===== config.mk =====
export PLATFORM = ihp-sg13g2
export DESIGN_NAME = or3_pattern_sequencer
export DESIGN_NICKNAME = d
export VERILOG_FILES = /design/src/rtl/or3_pattern_sequencer.sv
export SDC_FILE = /design/constraint.sdc
export NUM_CORES = 1
export LEC_CHECK = 0
export BUFFER_PORTS_ARGS = -buffer_cell sg13g2_buf_1
export CAP_MARGIN = 10
export CORE_AREA = 20 20 83 86
export CTS_BUF_LIST = sg13g2_buf_4 sg13g2_buf_8
export DETAILED_ROUTE_END_ITERATION = 8
export DIE_AREA = 0 0 103 106
export SYNTH_ARGS = -nofsm -noshare
export SYNTH_HDL_FRONTEND = slang
export SYNTH_SLANG_ARGS = --single-unit

===== constraint.sdc =====
create_clock -name clk -period 1.2 [get_ports clk]
set_input_delay 0.24 -clock clk [delete_from_list [all_inputs] [get_ports clk]]
set_output_delay 0.24 -clock clk [all_outputs]
set_load 0.1 [all_outputs]

===== src/rtl/or3_pattern_sequencer.sv =====
// Purpose: sweeps a/b/c through 000..111 for the 3-input OR gate, holding each pattern HOLD_CYCLES.
// Latency: first pattern one cycle after an accepted start; done pulse 8*HOLD_CYCLES+1 cycles after start.
// Backpressure: none; stop aborts to IDLE, start is ignored unless IDLE. OR3_SEQ_SELF_CHECK_EN adds y/err_cnt/err_flag.
module or3_pattern_sequencer #(
    parameter int HOLD_CYCLES = 100,
    parameter bit LOOP        = 1'b0
) (
    input  logic       clk,
    input  logic       rst,
    input  logic       start,
    input  logic       stop,
`ifdef OR3_SEQ_SELF_CHECK_EN
    input  logic       y,
    output logic [3:0] err_cnt,
    output logic       err_flag,
`endif
    output logic       a,
    output logic       b,
    output logic       c,
    output logic [2:0] pat_idx,
    output logic       strobe,
    output logic       busy,
    output logic       done
);

    localparam int CW_RAW = $clog2(HOLD_CYCLES + 1);
    localparam int CW     = (CW_RAW < 1) ? 1 : CW_RAW;
    localparam logic [CW-1:0] LAST = CW'(HOLD_CYCLES - 1);

    typedef enum logic [1:0] {
        S_IDLE  = 2'd0,
        S_DRIVE = 2'd1,
        S_DONE  = 2'd2
    } state_t;

    state_t        state, state_n;
    logic [2:0]    pat, pat_n;
    logic [CW-1:0] cnt, cnt_n;
    logic          strobe_q, strobe_n;
    logic          last;
    logic          accept;

    assign last   = (cnt == LAST);
    assign accept = (state == S_IDLE) && start && !stop;

    // State, pattern, hold counter and strobe registers; rst overrides everything.
    always_ff @(posedge clk) begin
        if (rst) begin
            state    <= S_IDLE;
            pat      <= 3'd0;
            cnt      <= '0;
            strobe_q <= 1'b0;
        end else begin
            state    <= state_n;
            pat      <= pat_n;
            cnt      <= cnt_n;
            strobe_q <= strobe_n;
        end
    end

    // Next-state logic: pattern is cleared whenever the sweep leaves DRIVE so a/b/c read 000 outside it.
    always_comb begin
        state_n  = state;
        pat_n    = pat;
        cnt_n    = cnt;
        strobe_n = 1'b0;
        case (state)
            S_IDLE: begin
                if (accept) begin
                    state_n  = S_DRIVE;
                    pat_n    = 3'd0;
                    cnt_n    = '0;
                    strobe_n = 1'b1;
                end
            end
            S_DRIVE: begin
                if (stop) begin
                    state_n = S_IDLE;
                    pat_n   = 3'd0;
                    cnt_n   = '0;
                end else if (last) begin
                    cnt_n = '0;
                    if ((pat == 3'd7) && !LOOP) begin
                        state_n = S_DONE;
                        pat_n   = 3'd0;
                    end else begin
                        pat_n    = pat + 3'd1;
                        strobe_n = 1'b1;
                    end
                end else begin
                    cnt_n = cnt + 1'b1;
                end
            end
            S_DONE: begin
                // Single-cycle completion state; stop lands in IDLE just the same.
                state_n = S_IDLE;
                pat_n   = 3'd0;
                cnt_n   = '0;
            end
            default: begin
                state_n = S_IDLE;
                pat_n   = 3'd0;
                cnt_n   = '0;
            end
        endcase
    end

    assign a       = pat[2];
    assign b       = pat[1];
    assign c       = pat[0];
    assign pat_idx = pat;
    assign strobe  = strobe_q;
    assign busy    = (state == S_DRIVE);
    assign done    = (state == S_DONE);

`ifdef OR3_SEQ_SELF_CHECK_EN
    logic [3:0] err_q;

    // Compare the gate output on the last hold cycle of each pattern; saturating mismatch count.
    always_ff @(posedge clk) begin
        if (rst) begin
            err_q <= 4'd0;
        end else if (accept) begin
            err_q <= 4'd0;
        end else if ((state == S_DRIVE) && last && (y != (a | b | c)) && (err_q != 4'hF)) begin
            err_q <= err_q + 4'd1;
        end
    end

    assign err_cnt  = err_q;
    assign err_flag = (err_q != 4'd0);
`endif

endmodule


After elaboration in Yosys (flattened, before gate mapping)
Index checks and enable logic that the tools add are counted.
{"block": "word_totals", "out_inout_bits": 9, "inputBits": 4, "wordCells": 38, "regBits": 13}
{"block": "classes", "n_addsub": 2, "n_reduce_logical": 6, "muxes": 19, "n_eq_ne": 7}
{"operator": "7-bit 2-to-1 mux", "count": 3}
{"operator": "7-bit one-hot mux with 2 select lines", "count": 1}
{"operator": "3-bit 2-to-1 mux", "count": 4}
{"operator": "2-bit 2-to-1 mux", "count": 4}
{"operator": "7-bit by 1-bit adder with 7-bit output (second input constant)", "count": 1}
{"operator": "7-bit == test (second input constant)", "count": 1}
{"operator": "3-bit by 2-bit inequality test with 1-bit output (second input constant)", "count": 2}
{"operator": "3-bit one-hot mux with 2 select lines", "count": 1}
{"operator": "1-bit 2-to-1 mux", "count": 4}
{"operator": "2-bit one-hot mux with 2 select lines", "count": 1}
{"operator": "3-bit by 1-bit adder with 3-bit output (second input constant)", "count": 1}
{"operator": "3-bit == test (second input constant)", "count": 1}
{"operator": "3-bit AND reduction", "count": 1}
{"operator": "2-bit by 1-bit == test with 1-bit output (second input constant)", "count": 1}
{"operator": "2-bit == test (second input constant)", "count": 1}
{"operator": "1-bit logical AND", "count": 2}
{"operator": "2-bit zero test", "count": 1}
{"operator": "2-bit inequality test (second input constant)", "count": 1}
{"operator": "1-bit one-hot mux with 2 select lines", "count": 1}
{"operator": "2-bit AND reduction", "count": 1}
{"operator": "1-bit zero test", "count": 1}

Depth between registers and ports, before layout
Gate-level depths: netlist (run 1).
{"block": "depth", "word_depth": 5, "depth_mapped": 5, "depth_no_buf": 4}

Least setup slack after synthesis (run 1)
OpenSTA, ideal clock, no wires.
{"block": "synth_timing", "kind": "register -> output", "start": "reg pat[0], in the netlist pat_idx[0]", "end": "out pat_idx[0]", "t_required_ns": 0.960, "path_stages_with_launch": 2, "t_arrival_ns": 0.909, "path_slack_ns": 0.051, "path_cell_list": "dfrbpq_1 buf_1"}
{"element": "start: declaration", "line": "37", "source": "logic [2:0] pat, pat_n;"}
{"element": "start signal: assignment", "line": "55", "source": "pat <= pat_n;"}
{"element": "end: declaration", "line": "20", "source": "output logic [2:0] pat_idx,"}
No word-level cell between the ends.

Worst setup path in the final report (run 1)
{"block": "layout_timing", "start": "reg state[0]", "end": "out busy"}
{"block": "layout_via", "elab_chain_cells": 1}
{"element": "start: declaration", "line": "36", "source": "state_t state, state_n;"}
{"element": "start signal: assignment", "line": "54", "source": "state <= state_n;"}
{"element": "2-bit by 1-bit == test with 1-bit output", "line": "113", "source": "assign busy = (state == S_DRIVE);"}
{"element": "end: declaration", "line": "22", "source": "output logic busy,"}
Every way passes these cells.

==> reports/summary.txt, run 1 <==
compound-cell area share of the yosys netlist: 0.170
First DRT Iteration DRCs: 42
VDD IR max: 2970 µV
Pleak: 138 nW
Num Clock Sinks: 13
# rows: 16
DP Cell Count: 112
Crit path arrival time: 0.85 ns
clk slew on worst S/H paths: 0.05 ns
most frequent cells in the layout: 13 x dfrbpq_1, 13 x tiehi, 9 x a21oi_1
Critical Path RT: 0.96 ns
number of global-route vias before repair: 667
Die Y: 106 µm
clock power share: 0.227
internal power: 0.000702 W
Distinct cells, synth: 29
combinational share of power: 0.073
number of buffers created by CTS: 3
Final Skew: 0.00137 ns
switching power total: 0.000148 W
non-filler instance count after layout: 119
mean area per synthesized cell: 15.3 µm²
RD Place Congestion: 0.467
root buffer cell: buf_4
status: completed
GRT Residual Overflow: 0
Final Max Slew Viols: 0
GRT Util Overall: 0.0319
share of post-route cells with drive strength above 1: 0.126
Tapcells: 0
FF-to-FF path depth: 4
Setup crit start kind: flip-flop
CTS resizes: 0
drt drc: 0
maximum root-to-sink buffer count: 2
setup tns final: 0 ns
Worst Tran Pin Value: 0.417 ns
Hold Path Class: primary input to flip-flop
DR WL/cell: 20.2 µm
mapped cell area: 1390 µm²
I/O pin cnt: 13
Hold Startpoint: rst
Vias: 680
part of the cycle the worst path needs: 0.909
TritonCTS clock tree: done
final period demand of the worst path: 1.09 ns
Cells after Synth: 91
largest net degree at the start of global routing: 9
fin nets: 124
dpl hpwl: 1.81 mm
CP endpoint kind: primary output
hold path depth: 2
max-fanout violation count: 0
Port Buf Inserts: 12
area grow syn2layout: 17.1%
Max transition margin: 0.834
Detail Route Antenna Nets: 0
switch share: 0.174
Die ar.: 10900 µm²
Yosys Warn Count: 1
multiplexer area fraction after synthesis: 0
die width: 103 µm
initial antenna violation count: 0
critical path peak fanout: 8
first-pass GRT wire length: 3.84 mm
RSZ-0062 raised after global routing: false
Clk Latency, worst-skew pair: 0.18 ns
Placeable Area: 3770 µm²
max_cap viols: 0
FMAX: 916 MHz
largest family of logic cells by synthesized area: simple AND/OR/NAND/NOR gates
Hold Fails Final Rpt: 0
Via density: 5.71
part of the power in registers: 0.701
Cell Pwr Density: 523 nW/µm²
post-synthesis xor/xnor area fraction: 0.0209
simple-gate share of the synthesized area: 0.295
H-tree Lvls: 1
starting density of the core: 0.368
worst r2r src: state[0]
routed wire length: 2.40 mm
Pre-Repair DR Iteration Count: 4
final setup fails: 0
number of diodes: 0
post-synthesis sequential area ratio: 0.459
kind of critical path: flip-flop to primary output
Worst Setup SP: state[0]
post-synthesis register bit count: 13
==> repair_timing <==
| item | in CTS | in global routing |
|---|---|---|
| hold buffers | 0 | 0 |
| hold endpoints to repair | 0 | 0 |
| endpoints found under the setup margin | 0 | 2 |
| setup buffers | 0 | 3 |
==> final timing paths <==
path	to	slack, ns
setup reg to reg	pat_idx[1]	0.16
hold / removal	pat_idx[1]	0.25
hold reg to reg	cnt[2]	0.33
setup / recovery	busy	0.11
==> kinds of logic after synthesis <==
group                  count (synthesis)
XOR/XNOR                               2
buffers and inverters                 10
other                                  1
AO/OA/AOI/OAI                         23
flip-flops                            13
AND/OR/NAND/NOR                       42
==> cell type report <==
type                            instances  area (µm²)
Fill cell                             242        2150
Multi-Input combinational cell         67         675
Sequential cell                        13         637
Timing Repair Buffer                   16         138
Tie cell                               13        94.3
Clock buffer                            3        43.5
Inverter                                6        32.7
Clock inverter                          1        5.44
==> cell usage after synthesis <==
cell type  number  area (µm²)
nor2b_2         1        12.7
nor4_2          1        21.8
dfrbpq_1       13         637
xor2_1          1        14.5
nor3_1          4        36.3
or2_1           3        27.2
inv_1           6        32.7
and4_1          1        14.5
nand3_1         1        9.07
nand4_1         4        43.5
tiehi           1        7.26
o21ai_1         8        72.6
nor2_1          6        43.5
a22oi_1         1        10.8
or3_1           2        25.4
buf_1           3        21.8
nand2b_2        1        14.5
a21oi_1         9        81.6
nor4_1          2        21.8
a221oi_1        4        58.1
nor2b_1         1        9.07
or4_1           1        14.5
xnor2_1         1        14.5
nand2_1         8        58.1
nand3b_1        1        12.7
buf_4           1        14.5
and2_1          2        18.1
a21o_1          1        12.7
nand2b_1        3        27.2
==> sequential cells by signal, indices dropped and copies added (netlist names) <==
name and cells:
state 2, pat_idx 3, cnt 7, strobe 1
==> stage by stage <==
| stage | total power, W | utilization | setup WS [ns] | instance area [µm²] | hold WS, ns |
|---|---|---|---|---|---|
| CTS | 0.000858 | 0.425 | 0.0971 | 1600 | 0.246 |
| detailed placement | 0.000665 | 0.412 | 0.126 | 1550 | 0.320 |
| global placement | 0.000666 | 0.412 | 0.150 | 1550 | 0.315 |
| floorplan | 0.000651 | - | 0.0507 | 1480 | 0.293 |
| finish | 0.000850 | 0.431 | 0.109 | 1630 | 0.246 |
| global route | 0.000878 | 0.431 | 0.0125 | 1630 | 0.252 |
==> power groups by stage <==
stage | sequential [W] | combinational [W] | clock [W]
final | 0.000596 | 0.0000618 | 0.000193
after global routing | 0.000595 | 0.0000683 | 0.000215
after CTS | 0.000595 | 0.0000612 | 0.000202
after detailed placement | 0.000604 | 0.0000610 | 0
after global placement | 0.000604 | 0.0000614 | 0
after floorplan | 0.000611 | 0.0000401 | 0
==> worst max-delay path, stage by stage (launching register included) <==
cell      delay (ns)
dfrbpq_1        0.26
nand2b_1        0.18
inv_1           0.06
buf_4           0.17
==> per-layer routing <==
metal | up-vias | global-route usage | wire length, µm
Metal5 | - | 0 | 0
Metal1 | 379 | - | -
Metal2 | 283 | 0.0901 | 1350
Metal4 | 0 | 0 | 95
Metal3 | 18 | 0.0444 | 948
Power figures use the tool's default switching activity.
==> run 2: changes to the inputs <==
CTS_BUF_LIST = default   (was sg13g2_buf_4 sg13g2_buf_8)
==> run 2 against run 1 <==
Wire length rose by 0.25%. Design area down 1.0%. Worst setup slack lost 0.023 ns. Worst hold slack got worse by 0.0097 ns. Critical path depth unchanged. Highest routed layer is now Metal5.
==> reports/summary.txt, run 2 (synthesis gave the netlist of run 1 again) <==
Largest Register: cnt
I/O pin cnt: 13
maximum root-to-sink buffer count: 2
die width: 103 µm
max-fanout violation count: 0
FMAX: 898 MHz
Worst Tran Pin Value: 0.417 ns
Max transition margin: 0.834
critical path peak fanout: 8
grt peak-use layer: Metal2
H-tree Lvls: 1
Vias: 696
RD Place Congestion: 0.467
Design Area, Final: 1610 µm²
Post-CTS Setup Bufs: 0
area grow syn2layout: 15.9%
pre-CTS setup slack: 0.126 ns
GRT Util Overall: 0.0317
Die Y: 106 µm
Detail Route Antenna Nets: 0
most frequent cells in the layout: 13 x dfrbpq_1, 13 x tiehi, 11 x buf_2, 9 x a21oi_1
clk slew on worst S/H paths: 0.08 ns
initial antenna violation count: 0
Crit path arrival time: 0.87 ns
Final Skew: 0.00324 ns
Num Clock Sinks: 13
CTS resizes: 0
First DRT Iteration DRCs: 42
final setup fails: 0
largest net degree at the start of global routing: 9
Hold Slack: 0.236 ns
part of the cycle the worst path needs: 0.928
first-pass GRT wire length: 3.80 mm
Setup crit start kind: flip-flop
number of buffers created by CTS: 3
DR WL/cell: 20.2 µm
root buffer cell: buf_2
status: completed
# rows: 16
Tapcells: 0
Die ar.: 10900 µm²
fin nets: 124
Via density: 5.85
dpl hpwl: 1.81 mm
share of post-route cells with drive strength above 1: 0.126
max FFs per register: 7
Critical Path RT: 0.96 ns
GRT Metal3 Usage: 0.0444
routed wire length: 2.40 mm
Port Buf Inserts: 12
number of global-route vias before repair: 669
Hold Path Class: primary input to flip-flop
drt drc: 0
TritonCTS clock tree: done
VDD IR max: 2970 µV
# hold bufs at CTS: 0
CP endpoint kind: primary output
DP Cell Count: 112
non-filler instance count after layout: 119
Final Max Slew Viols: 0
Placed Area: 1550 µm²
Clk Latency, worst-skew pair: 0.18 ns
Final WS setup: 0.0861 ns
Hold Fails Final Rpt: 0
number of diodes: 0
kind of critical path: flip-flop to primary output
Pre-Repair DR Iteration Count: 4
Placeable Area: 3770 µm²
setup tns final: 0 ns
GR Util Metal4: 0.00184
max_cap viols: 0
grt Metal2 use: 0.0874
RSZ-0062 raised after global routing: false
starting density of the core: 0.368
GRT Residual Overflow: 0
final period demand of the worst path: 1.11 ns
Cell Pwr Density: 497 nW/µm²
Pleak: 139 nW
==> run 2: worst paths after layout <==
kind | start | endpoint | slack (ns) | cells after the start
worst min register to register | cnt[2] | cnt[2] | 0.34 | 2
worst max register to register | cnt[0] | pat_idx[2] | 0.16 | 4
worst max-delay path | state[0] | busy | 0.09 | 3
worst min-delay path | rst | pat_idx[1] | 0.24 | 2
==> run 2: layout make-up <==
type / count / area [µm²]
clock inverters: 1 / 5.44
inverters: 6 / 32.7
fillers: 240 / 2160
clock buffers: 3 / 27.2
repair buffers: 16 / 138
flip-flops and latches: 13 / 637
multi-input cells: 67 / 675
tie cells: 13 / 94.3
==> run 2: metrics by stage <==
step                      power [W]  utilization
final                      0.000800        0.426
after CTS                  0.000805        0.420
after detailed placement   0.000665        0.412
after global placement     0.000666        0.412
after global routing       0.000823        0.426
after floorplan            0.000651            -
==> run 2: layer usage <==
layer,up-vias,wire length [µm],share of wire
Metal5,-,40,0.017
Metal4,2,82,0.034
Metal3,17,916,0.38
Metal2,301,1370,0.57
Metal1,376,-,-
==> run 2: where the power goes <==
| part | internal (W) | switching (W) |
|---|---|---|
| registers | 0.000586 | 0.00000417 |
| logic | 0.0000155 | 0.0000464 |
| clock network | 0.0000530 | 0.0000952 |
| total | 0.000655 | 0.000146 |
==> run 2: worst max-delay path, cell delays in order (launching register included) <==
cell	delay, ns
dfrbpq_1	0.27
nand2b_1	0.19
inv_1	0.06
buf_4	0.17
==> run 3: changes to the inputs <==
ABC_AREA = 1   (was default)
CAP_MARGIN = default   (was 10)
==> run 3 against run 2 <==
Wire length shrank 12%. Worst setup slack improved by 0.13 ns. Fmax rose by 13%. Count of clock-buffer cells in the layout is the same. Largest cell class is now flip-flops and latches. Die area stayed put. Clock power down 5%. Clock skew is 0.0014 ns lower. Synthesized area fell by 4.6%. Design area fell by 4.6%.
==> reports/summary.txt, run 3 <==
maximum root-to-sink buffer count: 2
GRT Util Overall: 0.0288
Die ar.: 10900 µm²
part of the cycle the worst path needs: 0.819
CP peak stage delay: 0.22 ns
root buffer cell: buf_2
TritonCTS clock tree: done
Crit path arrival time: 1.05 ns
setup tns final: 0 ns
First DRT Iteration DRCs: 76
max_cap viols: 0
number of global-route vias before repair: 634
drt drc: 0
Num Clock Sinks: 13
Hold Path Class: primary input to flip-flop
# rows: 16
Pleak: 143 nW
final setup fails: 0
Pre-Repair DR Iteration Count: 4
GRT Residual Overflow: 0
Distinct cells, synth: 19
dpl hpwl: 1.70 mm
Critical Path RT: 1.26 ns
status: completed
worst path cell trace: nor2_2 -> nand2_2 -> nand3_1 -> nand2_2 -> nor2_2 -> nand2_2 -> nor2b_2
Largest delay share family, worst path: simple AND/OR/NAND/NOR gates
Hold Fails Final Rpt: 0
Die Y: 106 µm
initial antenna violation count: 0
Synth area leaders: dfrbpq_1 48%, nor2_1 7.1%, nand2_1 6.6%
Cell Pwr Density: 526 nW/µm²
WP buf/inv: 0
Largest Register: cnt
DR WL/cell: 17.5 µm
post-synthesis register bit count: 13
Placeable Area: 3770 µm²
most frequent cells in the layout: 13 x dfrbpq_1, 13 x tiehi, 12 x inv_1, 12 x nand2_1, 12 x nor2_1
Worst Tran Pin Value: 0.418 ns
Setup crit start kind: flip-flop
Metal3 WL: 934 µm
Max transition margin: 0.833
VDD IR max: 4150 µV
I/O pin cnt: 13
CP max stage cell: dfrbpq_1
H-tree Lvls: 1
number of buffers created by CTS: 3
largest area contributor in the netlist: dfrbpq_1
Clk Latency, worst-skew pair: 0.17 ns
RD Place Congestion: 0.510
first-pass GRT wire length: 3.47 mm
critical path peak fanout: 7
# hold bufs at CTS: 0
top cell type's share of synthesized area: 0.481
post-synthesis sequential area ratio: 0.481
synth cell count leaders: 13 x dfrbpq_1, 13 x nor2_1, 12 x nand2_1
starting density of the core: 0.351
Post-synth top flop: dfrbpq_1
WL Metal2: 1.12 mm
CP endpoint kind: flip-flop
max FFs per register: 7
fin nets: 126
RSZ-0062 raised after global routing: false
routed wire length: 2.12 mm
clk slew on worst S/H paths: 0.07 ns
Yosys Warn Count: 1
share of post-route cells with drive strength above 1: 0.198
Final Skew: 0.00187 ns
number of diodes: 0
Via density: 5.26
Final Max Slew Viols: 0
Tapcells: 0
Detail Route Antenna Nets: 0
FMAX: 1020 MHz
Cells after Synth: 95
area grow syn2layout: 15.9%
CTS resizes: 0
Metal4 WL: 58 µm
max-fanout violation count: 0
Post-CTS Setup Bufs: 0
most numerous cell on the critical path: nand2_2
Overall Power: 0.000808 W
die width: 103 µm
Port Buf Inserts: 12
final period demand of the worst path: 0.983 ns
Vias: 637
mapped cell area: 1320 µm²
largest net degree at the start of global routing: 8
kind of critical path: flip-flop to flip-flop
mean area per synthesized cell: 13.9 µm²
## run 3: cell count changes after synthesis, sizes merged, moves of 4 or more
cell,before,now
o21ai,8,2
nor2,6,16
inv,6,12
a221oi,4,0
nand3,1,5
nand2,8,19
a21oi,9,5
## run 3: cell families after synthesis
logic type	Yosys count	synth area share
AOI/OAI and AO/OA	7	0.0479
buffers and inverters	15	0.0699
DFF	13	0.481
xor gates and xnor gates	1	0.0110
and+or+nand+nor	58	0.385
other	1	0.00548
## run 3: area by class of cell
| cell class | instances | area, µm² |
|---|---|---|
| Fill cell | 247 | 2240 |
| Sequential cell | 13 | 637 |
| Multi-Input combinational cell | 66 | 591 |
| Timing Repair Buffer | 13 | 109 |
| Tie cell | 13 | 94.3 |
| Inverter | 12 | 70.8 |
| Clock buffer | 3 | 27.2 |
| Clock inverter | 1 | 5.44 |
## run 3: worst paths after layout
path / slack, ns / cells past startpoint / end / start
worst max-delay path: 0.22 / 7 / cnt[6] / state[1]
worst min-delay path: 0.26 / 3 / strobe / start
worst max register to register: 0.22 / 7 / cnt[6] / state[1]
worst min register to register: 0.33 / 2 / pat_idx[2] / pat_idx[2]
## run 3: metrics by stage
step	setup WS, ns	cell area (µm²)	hold slack (ns)	utilization	instances
after floorplan	0.0502	1420	0.293	-	107
after global placement	0.191	1500	0.302	0.398	117
after detailed placement	0.162	1500	0.306	0.398	117
after CTS	0.218	1530	0.254	0.407	121
after global routing	0.114	1530	0.258	0.407	121
final	0.217	1530	0.257	0.407	121
## run 3: power by group
group | switching (W) | internal [W]
Clock | 0.0000882 | 0.0000528
Sequential | 0.00000329 | 0.000588
Combinational | 0.0000566 | 0.0000190
## run 3: worst register-to-register path: stages, from the launching register on
cell and delay (ns):
dfrbpq_1 0.22, nor2_2 0.10, nand2_2 0.13, nand3_1 0.13
nand2_2 0.12, nor2_2 0.08, nand2_2 0.06, nor2b_2 0.04
## run 3: layer usage
metal | up-vias | share of wire | global-route usage
Metal1 | 347 | - | -
Metal5 | - | 0 | 0
Metal2 | 279 | 0.53 | 0.0782
Metal3 | 11 | 0.44 | 0.0425
Metal4 | 0 | 0.027 | 0
